### src/rtl/exe_wb_stage.sv
// exe_wb_stage
// ------------
// Write-back stage and bypass network of a 3-stage register-file datapath.
// It captures the EXE result in an EXE/WB pipeline register and drives the
// register-file write port from that register one cycle later. It also
// forwards the freshest value of each ID-stage source operand, and it counts
// committed instructions and committed register writes.
//
// Ports
//   clk                   clock, rising edge
//   rst                   asynchronous active-low reset
//   stall                 hold the EXE/WB register and the counters
//   flush                 load a bubble instead of the EXE result
//   valid_in              EXE stage holds a real instruction
//   wen_in                EXE instruction writes a register
//   waddr_in              EXE destination register
//   aluout                EXE result
//   raddr1, raddr2        ID-stage source addresses
//   rdata1_in, rdata2_in  raw register-file read data
//   wb_wen                register-file write enable (registered)
//   wb_waddr              register-file write address (registered)
//   wb_wdata              register-file write data (registered)
//   fwd_rdata1/2          bypassed operands
//   retire_count          instructions committed (wraps)
//   write_count           register writes committed (wraps)
module exe_wb_stage #(
  parameter int DATA_W = 32,
  parameter int ADDR_W = 5,
  parameter int CNT_W  = 32
) (
  input  logic              clk,
  input  logic              rst,
  input  logic              stall,
  input  logic              flush,
  input  logic              valid_in,
  input  logic              wen_in,
  input  logic [ADDR_W-1:0] waddr_in,
  input  logic [DATA_W-1:0] aluout,
  input  logic [ADDR_W-1:0] raddr1,
  input  logic [ADDR_W-1:0] raddr2,
  input  logic [DATA_W-1:0] rdata1_in,
  input  logic [DATA_W-1:0] rdata2_in,
  output logic              wb_wen,
  output logic [ADDR_W-1:0] wb_waddr,
  output logic [DATA_W-1:0] wb_wdata,
  output logic [DATA_W-1:0] fwd_rdata1,
  output logic [DATA_W-1:0] fwd_rdata2,
  output logic [CNT_W-1:0]  retire_count,
  output logic [CNT_W-1:0]  write_count
);

  // EXE/WB pipeline register
  logic              wb_valid_q, wb_valid_d;
  logic              wb_wen_q,   wb_wen_d;
  logic [ADDR_W-1:0] wb_waddr_q, wb_waddr_d;
  logic [DATA_W-1:0] wb_wdata_q, wb_wdata_d;

  logic [CNT_W-1:0]  retire_q, retire_d;
  logic [CNT_W-1:0]  write_q,  write_d;

  // The entry in WB commits whenever it leaves the register: on a normal
  // (unstalled) edge, or on a flush edge even while stalled, because the
  // flush replaces it with a bubble and it would otherwise be lost.
  logic commit;
  assign commit = wb_valid_q & (flush | ~stall);

  always_comb begin
    wb_valid_d = wb_valid_q;
    wb_wen_d   = wb_wen_q;
    wb_waddr_d = wb_waddr_q;
    wb_wdata_d = wb_wdata_q;
    if (flush) begin
      wb_valid_d = 1'b0;
      wb_wen_d   = 1'b0;
      wb_waddr_d = '0;
      wb_wdata_d = '0;
    end else if (!stall) begin
      wb_valid_d = valid_in;
      // Register 0 is hard-wired to zero, so writes to it are suppressed.
      wb_wen_d   = valid_in & wen_in & (waddr_in != '0);
      wb_waddr_d = waddr_in;
      wb_wdata_d = aluout;
    end
  end

  always_comb begin
    retire_d = retire_q;
    write_d  = write_q;
    if (commit) begin
      retire_d = retire_q + 1'b1;
      if (wb_wen_q) write_d = write_q + 1'b1;
    end
  end

  always_ff @(posedge clk or negedge rst) begin
    if (!rst) begin
      wb_valid_q <= 1'b0;
      wb_wen_q   <= 1'b0;
      wb_waddr_q <= '0;
      wb_wdata_q <= '0;
      retire_q   <= '0;
      write_q    <= '0;
    end else begin
      wb_valid_q <= wb_valid_d;
      wb_wen_q   <= wb_wen_d;
      wb_waddr_q <= wb_waddr_d;
      wb_wdata_q <= wb_wdata_d;
      retire_q   <= retire_d;
      write_q    <= write_d;
    end
  end

  assign wb_wen       = wb_wen_q;
  assign wb_waddr     = wb_waddr_q;
  assign wb_wdata     = wb_wdata_q;
  assign retire_count = retire_q;
  assign write_count  = write_q;

  // Bypass network. The EXE producer is younger than the WB entry, so it is
  // checked first. The WB match also covers the register-file
  // read-during-write cycle.
  logic [ADDR_W-1:0] raddr [2];
  logic [DATA_W-1:0] rdata [2];
  logic [DATA_W-1:0] fwd   [2];

  assign raddr[0] = raddr1;
  assign raddr[1] = raddr2;
  assign rdata[0] = rdata1_in;
  assign rdata[1] = rdata2_in;

  for (genvar gi = 0; gi < 2; gi++) begin : g_bypass
    always_comb begin
      fwd[gi] = rdata[gi];
      if (raddr[gi] == '0)
        fwd[gi] = '0;
      else if (valid_in && wen_in && (waddr_in == raddr[gi]))
        fwd[gi] = aluout;
      else if (wb_wen_q && (wb_waddr_q == raddr[gi]))
        fwd[gi] = wb_wdata_q;
    end
  end

  assign fwd_rdata1 = fwd[0];
  assign fwd_rdata2 = fwd[1];

endmodule

### config.mk
export PLATFORM = asap7
export DESIGN_NAME = exe_wb_stage
export DESIGN_NICKNAME = d
export VERILOG_FILES = /design/src/rtl/exe_wb_stage.sv
export SDC_FILE = /design/constraint.sdc
export NUM_CORES = 1
export LEC_CHECK = 0
export BUFFER_PORTS_ARGS = -buffer_cell BUFx3_ASAP7_75t_R
export CAP_MARGIN = 20
export CORE_ASPECT_RATIO = 0.6
export CORE_MARGIN = 1
export CORE_UTILIZATION = 47
export CORNER = WC
export CTS_CLUSTER_DIAMETER = 30
export DETAILED_ROUTE_END_ITERATION = 16
export PLACE_DENSITY_LB_ADDON = 0.2
export SYNTH_ARGS = -nofsm -noshare
export SYNTH_HDL_FRONTEND = slang
export SYNTH_SLANG_ARGS = --single-unit
### constraint.sdc
# times in ps, capacitances in fF
create_clock -name clk -period 520 [get_ports clk]
set_input_delay 0 -clock clk [delete_from_list [all_inputs] [get_ports clk]]
set_output_delay 0 -clock clk [all_outputs]
set_load 2 [all_outputs]
After elaboration in Yosys (flattened, before gate mapping) --
Index checks and enable logic that the tools add are counted.
Word-level totals: register bits after elaboration 103, latch bits 0, bits in writable memories 0, memory bits (read-only) 0, input port bits 117, word-level logic and storage cells 41, memories kept 0
Cells by class: add/sub/neg operators 2, $mul 0, divide/modulo/power cells 0, magnitude comparators 0, eq/ne operators 5, shift operators 0, multiplexer cells 14, bitwise gates (word level) 5, reductions and logical operators 9
Operators by type and width (number):
- $mux 32 | 8
- $add 32x1->32 const B | 2
- $eq 5x5->1 | 4
- $logic_not 5->1 | 2
- $mux 5 | 2
- $logic_and 1x1->1 | 5
- $reduce_bool 5->1 | 1
- $mux 1 | 4
- $and 1x1->1 | 3
- $ne 2x1->1 const B | 1
- $reduce_and 2->1 | 1
- $not 1->1 | 1
- $or 1x1->1 | 1

Logic depth before layout (Yosys ltp) --
Gate-level depths: netlist (run 1).
word-level depth 5, mapped depth 9

Least setup slack after synthesis (run 1) --
No wires, ideal clock.
path type register to register, from register retire_q[5] (netlist: retire_count[5]), to register retire_q[24] (netlist: retire_count[24]), library setup time 37.4 ps, arrival 482.5 ps, path slack 0.1 ps, cell stages (with the launch flop) 8, buffers on the path 1, path through DFFASRHQNx1 -> OR4x1 -> OR5x1 -> OR3x1 -> BUFx6f -> OR5x1 -> OR3x1 -> AOI21x1
On the way: word-level cells in the longest chain between the ends 1
RTL lines:
- start, declared | line 58 | logic [CNT_W-1:0] retire_q, retire_d;
- start signal, assigned | line 108 | retire_q <= retire_d;
- $add 32x1->32 | line 90 | retire_d = retire_q + 1'b1;
No other way between the ends. A chain may end at the register's enable or synchronous reset.

Final worst setup path (run 1) --
from register wb_waddr_q[1] (netlist: wb_waddr[1]), to output fwd_rdata2[8]
On the way: word-level cells in the longest chain between the ends 5
RTL lines:
- start, declared | line 55 | logic [ADDR_W-1:0] wb_waddr_q, wb_waddr_d;
- start signal, assigned | line 106 | wb_waddr_q <= wb_waddr_d;
- $eq 5x5->1 | line 138 | else if (wb_wen_q && (wb_waddr_q == raddr[gi]))
- $logic_and 1x1->1 | line 138
- $mux 32 | line 138
- $mux 32 | line 136 | else if (valid_in && wen_in && (waddr_in == raddr[gi]))
- $mux 32 | line 134 | if (raddr[gi] == '0)
- end, declared | line 47 | output logic [DATA_W-1:0] fwd_rdata2,
No other way between the ends.

==> flow_summary.toml, run 1 <==
[critical_path]
path_max_fanout = 17
start_kind = "flop"
timing.rr.start = "retire_count[4]"
slowest_stage = "DFFASRHQNx1"
max_stage_delay_ps = 108
reg2reg_to = "retire_count[31]"
cp_data_required_time_ps = 520
critPathKind = "flop to output pin"
cp-end-kind = "output pin"
reg2reg_depth = 6
path_cells = "XNOR2x2, OR4x1, OR3x2, BUFx10, AO21x1, OA211x2, BUFx3"
crit_family = "simple AND/OR/NAND/NOR gates"
arrival_ps = 584
crit_buf_inv = 2
r2r_slack_ps = 5

[hold_path]
min_to = "wb_wdata[0]"
hp-start = "aluout[0]"
hold_depth = 5
hold_path.class = "input port to flop"

[sta]
hold_violations = 0
layout_min_cycle_time_ps = 583.5
skew_ps = 7.890
period_share_pct = 112.2
hold_slack_ps = 7.728
setup_viol_count_final = 64
rsz0062_at_grt = "true"
slew_headroom_pct = 23.94
slew_viol_final = 0
worst_slack_ps = -63.55
finalSetupTns_ps = -3180
worstMarginPinSlew_ps = 243.4
fmax_mhz = 1714

[synth]
yosysTopAreaCell = "DFFASRHQNx1"
ys.flop_type = "DFFASRHQNx1"
ys_ff_latch = 103
yosys_warnings = 1
syn_area_um2 = 105.0
synth_cell_types = 32
yosysSeqAreaShare_pct = 37.18
synth_area_per_cell_um2 = 0.1282
syn_inst = 819
async_reset_ff_share_pct = 100.0
ys_top_cells_by_area = "DFFASRHQNx1 (37%), OAI21x1 (8.3%), AO21x1 (7.7%), AND2x2 (7.3%), OA211x2 (7.2%)"
yosysTopAreaCellShare_pct = 37.18

[routing]
first_pass_iters = 4
drt-wirelength-per-cell_um = 2.083
antenna_left = 0
vias_per_cell = 6.846
via_count = 9455
dr.first_iter.drc_count = 154
drc = 0
finalWirelength_mm = 2.877

[layout]
n_fill_cell = 1150
drive_gt1_share_pct = 54.90
syn_to_final_growth_pct = 41.38
design_area_um2 = 148.5
diodes = 0
final_cell_mix = "BUFx3 (263), BUFx2 (143), INVx1 (109)"
fin_nets = 1409
layout_commonest_cell = "BUFx3"

[placed_design]
placed_cell_area_um2 = 133.5
dp_hpwl_mm = 2.089
place.gp.congestion = 0.5709
pre_cts_slack_ps = -7.826
portBuffers = 282

[global_routing]
grt_pass1_wl_mm = 4.429
first_global_vias = 8548
grt_overflow = 0
grt_max_degree = 51
grt_usage_pct = 12.00

[power]
powerDensity_mw_per_mm2 = 3122
ir_drop_mv = 1.937
leakage_nw = 1961

[clock_tree]
cts.path.max_buffers = 2
clkTransAtPathRegs_ps = 45
clkLatencyLatePin_ps = 101
cts_max_level = 3
tritoncts = "built"
cts_root_buf = "BUFx4"
cts_buffers = 9
clkSinkCount = 103

[floorplanning]
core_um2 = 218.0
fp-row-count = 42
fp.dieH_um = 13.58
dieWidth_um = 21.30
dieArea_um2 = 289.2
floorplan.initialDensity_pct = 48.17
io_pins = 283

[status]
status = "finished with violations"
violations = "setup timing"

[flow_run]
cap_viol_max_count = 0
==> logic make-up after synthesis <==
family | after synthesis | synth area share [%]
XOR/XNOR | 55 | 8.400
other | 1 | 0.04166
AND/OR/NAND/NOR | 200 | 17.47
buffers and inverters | 210 | 11.58
AO/OA/AOI/OAI | 250 | 25.33
flip-flops | 103 | 37.18
==> how the worst max path moves through the flow <==
stage	startpoint	end	cells past startpoint
after floorplan	retire_count[5]	retire_count[24]	7
after global placement	retire_count[7]	retire_count[15]	7
after detailed placement	retire_count[7]	retire_count[27]	7
after CTS	wb_waddr[1]	fwd_rdata2[19]	7
after global routing	wb_waddr[1]	fwd_rdata2[11]	7
final	wb_waddr[1]	fwd_rdata2[8]	7
==> cells in the mapped netlist, types with 11 or more instances <==
cell type,n
OR4x1,12
OR2x2,11
OA211x2,65
BUFx2,94
AO21x1,93
OAI21x1,75
OR3x1,24
AND2x2,88
XNOR2x2,46
DFFASRHQNx1,103
OR5x1,11
NAND2x1,19
NOR2x1,25
INVx1,112
==> flip-flops by register name (all words and copies together) (netlist names) <==
signal        flops
write_count      32
wb_wen            1
wb_valid_q        1
wb_waddr          5
wb_wdata         32
retire_count     32
==> metrics by stage <==
step	power [mW]	utilization [%]	std cells
finish	0.4635	68.10	1381
global route	0.4817	68.10	1381
CTS	0.4623	67.18	1356
detailed placement	0.3433	61.26	1233
global placement	0.3424	61.26	1233
floorplan	0.2723	-	921
==> area by class of cell <==
| class | instances | area, µm² | area share (%) |
|---|---|---|---|
| sequential | 103 | 39.05 | 26.30 |
| tie | 103 | 4.505 | 3.035 |
| inverter | 112 | 4.943 | 3.329 |
| tap | 84 | 2.449 | 1.650 |
| timing repair buffer | 458 | 41.68 | 28.08 |
| clock inverter | 4 | 0.6415 | 0.4321 |
| multi-input combinational | 505 | 53.79 | 36.23 |
| clock buffer | 12 | 1.400 | 0.9428 |
==> metal layers <==
metal	routed length [µm]	GRT usage, %	vias to the layer above	part of all wire (%)
M7	0	0	-	0
M2	1093	28.90	5005	38
M4	416	5.563	179	14
M5	131	3.221	0	4.6
M6	0	0	0	0
M3	1235	21.53	757	43
M1	-	-	3514	-
==> what timing repair did <==
action / CTS / global route
endpoints found under the hold margin: 94 / 16
gates cloned: 3 / 0
setup buffers: 6 / 10
endpoints found under the setup margin: 69 / 72
hold buffers: 98 / 16
pin swaps: 2 / 9
==> power breakdown <==
group	internal, mW	switching (mW)	leakage [nW]
clock network	0.0429	0.0636	31.6
logic	0.106	0.0793	1700
registers	0.155	0.0147	231
total	0.304	0.158	1960
==> worst reg2reg max path, delay by kind of cell, from the launching register on <==
family                    cells  stage delay, ps
and+or+nand+nor               5             345
DFF                           1             101
xor gates and xnor gates      1              45
Power figures use the tool's default switching activity.
==> inputs of run 2 (changes only) <==
==> constraint.sdc (replaced) <==
# times in ps, capacitances in fF
create_clock -name clk -period 520 [get_ports clk]
set_input_delay 52 -clock clk [delete_from_list [all_inputs] [get_ports clk]]
set_output_delay 52 -clock clk [all_outputs]
set_load 2 [all_outputs]
==> run 2 against run 1 <==
Against the previous run: the flow still finishes with violations (setup timing); sequential share of layout area increased by 0.89 points; largest power group unchanged; total power decreased by 4.1%; critical path depth increased by 1; utilization decreased by 2.2 points; sequential power about the same; setup slack got worse by 48 ps; first-iteration DRC count increased by 28%; cell count decreased by 5.7%; fmax decreased by 7.6%; die area unchanged; combinational power decreased by 4%.
==> flow_summary.toml, run 2 (synthesis gave the netlist of run 1 again) <==
[status]
status = "finished with violations"
violations = "setup timing"

[routing]
first_pass_iters = 3
dr.first_iter.drc_count = 197
via_count = 9022
drc = 0
finalWirelength_mm = 2.772
antenna_left = 0
vias_per_cell = 6.929
drt-wirelength-per-cell_um = 2.129

[placed_design]
dp_hpwl_mm = 2.105
dpl.cell_count = 1241
place.gp.congestion = 0.5749
portBuffers = 282

[critical_path]
slowest_stage = "DFFASRHQNx1"
critPathKind = "flop to output pin"
endpoint = "fwd_rdata2[23]"
reg2reg_depth = 6
cp.depth = 8
max_stage_delay_ps = 102
crit_family = "simple AND/OR/NAND/NOR gates"
path_max_fanout = 10
path_cells = "XNOR2x2, OR4x1, OR3x1, BUFx6f, BUFx12f, AO21x1, OA211x2, BUFx6f"
startpoint = "wb_waddr[4]"
timing.rr.start = "retire_count[6]"
r2r_slack_ps = 12
start_kind = "flop"
cpMostUsedCell = "BUFx6f"
arrival_ps = 580
cp_data_required_time_ps = 468
reg2reg_to = "retire_count[31]"
cp-end-kind = "output pin"
crit_buf_inv = 3

[sta]
slew_viol_final = 0
skew_ps = 8.330
period_share_pct = 121.5
rsz0062_at_grt = "true"
slew_headroom_pct = 23.55
worst_slack_ps = -111.8
hold_violations = 0
fmax_mhz = 1583
setup_viol_count_final = 64
layout_min_cycle_time_ps = 631.8
finalSetupTns_ps = -6739
worstMarginPinSlew_ps = 244.6
hold_slack_ps = 7.945

[clock_tree]
cts_max_level = 3
clkSinkCount = 103
cts_buffers = 9
cts.path.max_buffers = 2
cts_root_buf = "BUFx4"
clkTransAtPathRegs_ps = 42
tritoncts = "built"
clkLatencyLatePin_ps = 102

[layout]
drive_gt1_share_pct = 52.05
final_cell_mix = "BUFx3 (245), INVx1 (109), DFFASRHQNx1 (103), TIEHIx1 (103), AO21x1 (93)"
layout_commonest_cell = "BUFx3"
diodes = 0
fin_nets = 1330
final_cells = 1302
syn_to_final_growth_pct = 36.73

[floorplanning]
dieArea_um2 = 289.2
fp.dieH_um = 13.58
dieWidth_um = 21.30
core_um2 = 218.0
io_pins = 283
floorplan.initialDensity_pct = 48.17
fp-row-count = 42

[hold_path]
hold_path.class = "input port to flop"

[global_routing]
grt_overflow = 0
grt_pass1_wl_mm = 4.183
grt_usage_pct = 11.43
first_global_vias = 7974
grt_max_degree = 47

[power]
powerDensity_mw_per_mm2 = 3097
leakage_nw = 1913
ir_drop_mv = 2.383
power_uw = 444.7

[flow_run]
cap_viol_max_count = 0
## run 2: cell types whose count changed in the layout (fill, tap and decap cells not counted), sizes merged
cell	change
BUF	-80
CKINVDC	-1
INV	+2
## run 2: through the flow
step	utilization, %	setup WS (ps)	cell area [µm²]
finish	65.86	-111.8	143.6
global placement	61.68	5.704	134.5
detailed placement	61.68	-6.217	134.5
global route	65.86	-131.5	143.6
CTS	64.32	-115.1	140.2
floorplan	-	-5.521	109.6
## run 2: cell type report
type	instances	area, µm²
clock buffer	11	1.064
clock inverter	5	0.5103
fill	1210	74.43
inverter	112	4.943
multi-input combinational	505	53.89
sequential	103	39.05
tap	84	2.449
tie	103	4.505
timing repair buffer	379	37.16
## run 2: per-layer routing
metal / wire, µm / track usage (%) / up-vias
M2: 1081 / 28.16 / 4771
M1: - / - / 3356
M7: 0 / 0 / -
M3: 1184 / 19.91 / 717
M4: 383 / 5.188 / 176
M5: 122 / 3.264 / 2
M6: 0 / 0 / 0
## run 2: worst min-delay path, stage by stage
cell    delay [ps]
BUFx3           25
AO21x1          31
AND2x2          28
## run 2: worst min path at each step
stage / end / startpoint / slack [ps] / depth (start not counted)
detailed placement: retire_count[23] / rst / 89 / 1
CTS: wb_valid_q / valid_in / 0.2 / 3
finish: wb_wdata[2] / aluout[2] / 8 / 3
floorplan: retire_count[0] / rst / 24 / 0
global route: wb_waddr[1] / waddr_in[1] / 0.3 / 3
global placement: retire_count[23] / rst / 89 / 1
## run 2: where the power goes
part           internal [mW]  leakage [nW]  switching, mW
Clock                 0.0323          25.6         0.0632
Combinational          0.101          1660         0.0758
Sequential             0.155           231         0.0154
Total                  0.288          1910          0.154
## run 2: repair_timing
item                                   4_1_cts  5_1_grt
gates cloned                                 2        1
hold buffers                                16       22
endpoints found under the hold margin       55       22
gates resized for setup                     47       30
setup endpoints to repair                   69       72
setup buffers                                4        0
pin swaps                                    6       12
==> inputs of run 3 (changes only) <==
--- a/config.mk
+++ b/config.mk
@@ -5,6 +5,7 @@
 export SDC_FILE = /design/constraint.sdc
 export NUM_CORES = 1
 export LEC_CHECK = 0
+export ABC_CLOCK_PERIOD_IN_PS = 520
 export BUFFER_PORTS_ARGS = -buffer_cell BUFx3_ASAP7_75t_R
 export CAP_MARGIN = 20
 export CORE_ASPECT_RATIO = 0.6
@@ -13,6 +14,7 @@
 export CORNER = WC
 export CTS_CLUSTER_DIAMETER = 30
 export DETAILED_ROUTE_END_ITERATION = 16
+export GPL_TIMING_DRIVEN = 0
 export PLACE_DENSITY_LB_ADDON = 0.2
 export SYNTH_ARGS = -nofsm -noshare
 export SYNTH_HDL_FRONTEND = slang
==> run 3 against run 2 <==
Against the previous run: the run still ends with setup timing unresolved; sequential cell count unchanged; sequential share of layout area down 0.93 points; clock power about the same; largest cell class unchanged; via count up 5.0%; sequential power about the same; setup slack worse by 25 ps; routed wire length up 14%; die area unchanged; count of clock-buffer cells in the layout up 1; register-to-register slack worse by 21 ps; total power up 1.7%.
==> flow_summary.toml, run 3 (synthesis gave the netlist of run 1 again) <==
[layout]
layout_commonest_cell = "BUFx3"
drive_gt1_share_pct = 53.30
final_cell_mix = "BUFx3 (257), INVx1 (112), DFFASRHQNx1 (103), TIEHIx1 (103), AO21x1 (93)"
final_cells = 1341
syn_to_final_growth_pct = 41.59
fin_nets = 1369
diodes = 0

[routing]
wl_m3_mm = 1.273
drt-wirelength-per-cell_um = 2.362
first_pass_iters = 4
antenna_left = 0
via_count = 9470
drc = 0
wl_m2_mm = 1.194
dr.first_iter.drc_count = 173
dr_wl_m4_um = 512
finalWirelength_mm = 3.167
vias_per_cell = 7.062

[sta]
hold_slack_ps = 7.432
setup_viol_count_final = 65
slew_headroom_pct = 58.83
period_share_pct = 126.3
worst_slack_ps = -136.8
fmax_mhz = 1523
rsz0062_at_grt = "true"
hold_violations = 0
slew_viol_final = 0
worstMarginPinSlew_ps = 131.8
finalSetupTns_ps = -8025
skew_ps = 9.638
layout_min_cycle_time_ps = 656.8

[clock_tree]
tritoncts = "built"
clkSinkCount = 103
clkLatencyLatePin_ps = 102
cts_buffers = 9
cts.path.max_buffers = 2
cts_root_buf = "BUFx4"
cts_max_level = 3
clkTransAtPathRegs_ps = 49

[critical_path]
cpMostUsedCell = "BUFx6f"
path_max_fanout = 5
slowest_stage = "DFFASRHQNx1"
cp_data_required_time_ps = 468
reg2reg_depth = 7
max_stage_delay_ps = 115
timing.rr.start = "retire_count[7]"
path_cells = "XNOR2x2, OR4x1, OR3x1, BUFx6f, BUFx6f, BUFx6f, NAND2x1, OA211x2, NOR2x1, BUFx3"
arrival_ps = 605
reg2reg_to = "retire_count[24]"
startpoint = "wb_waddr[4]"
r2r_slack_ps = -9
critPathKind = "flop to output pin"
cp-end-kind = "output pin"
endpoint = "fwd_rdata2[30]"
start_kind = "flop"

[placed_design]
portBuffers = 282
dpl.cell_count = 1289
pre_cts_slack_ps = -69.10
dp_hpwl_mm = 2.410
place.gp.congestion = 0.6084

[floorplanning]
fp-row-count = 42
core_um2 = 218.0
dieWidth_um = 21.30
io_pins = 283
fp.dieH_um = 13.58
dieArea_um2 = 289.2
floorplan.initialDensity_pct = 48.17

[hold_path]
hold_path.class = "input port to flop"

[status]
violations = "setup timing"
status = "finished with violations"

[power]
leakage_nw = 2022
powerDensity_mw_per_mm2 = 3042
power_uw = 452.2
ir_drop_mv = 2.041

[global_routing]
grt_usage_pct = 12.90
grt_max_degree = 47
grt_pass1_wl_mm = 4.594
grt_overflow = 0
first_global_vias = 8426

[flow_run]
cap_viol_max_count = 0
-- run 3: what timing repair did --
action,in CTS,in global routing
pin swaps,42,14
hold buffers,21,15
setup endpoints to repair,74,69
cloned,7,1
hold endpoints to repair,75,15
setup buffers,14,10
gates resized for setup,140,9
-- run 3: where the power goes --
group | switching (mW) | internal [mW] | leakage [nW]
Combinational | 0.0777 | 0.106 | 1770
Sequential | 0.0161 | 0.155 | 231
Clock | 0.0627 | 0.0325 | 24.0
-- run 3: worst min-delay path by stage --
| stage | start | endpoint | slack (ps) | cells past startpoint |
|---|---|---|---|---|
| detailed placement | rst | retire_count[24] | 57 | 1 |
| global route | waddr_in[0] | wb_waddr[0] | 0.1 | 3 |
| floorplan | rst | retire_count[0] | 24 | 0 |
| global placement | retire_count[27] | retire_count[27] | 90 | 1 |
| CTS | aluout[15] | wb_wdata[15] | 0.02 | 3 |
| finish | waddr_in[0] | wb_waddr[0] | 7 | 3 |
-- run 3: layout make-up --
| class | count | area, µm² |
|---|---|---|
| fillers | 1227 | 69.33 |
| well taps | 84 | 2.449 |
| repair buffers | 352 | 34.53 |
| flip-flops and latches | 103 | 39.05 |
| clock buffers | 12 | 1.137 |
| multi-input cells | 505 | 54.12 |
| plain buffers | 66 | 7.611 |
| inverters | 112 | 4.899 |
| tie cells | 103 | 4.505 |
| clock inverters | 4 | 0.3791 |
-- run 3: through the flow --
stage,utilization (%),cell area [µm²]
detailed placement,63.11,137.6
global route,68.20,148.7
finish,68.20,148.7
global placement,62.69,136.7
CTS,67.05,146.2
floorplan,-,109.6
-- run 3: worst max-delay path: cells and delay by family, from the launching register on --
kind / cells / cell delay [ps]
flops: 1 / 115
compound gates: 1 / 40
xor+xnor: 1 / 64
buf+inv: 4 / 136
simple gates: 4 / 146
-- run 3: routing by layer --
layer | GRT usage, % | up-vias | part of all wire (%)
M6 | 0 | 0 | 0
M7 | 0 | - | 0
M2 | 31.60 | 5036 | 38
M3 | 21.24 | 803 | 40
M4 | 6.702 | 198 | 16
M1 | - | 3433 | -
M5 | 4.657 | 0 | 5.9
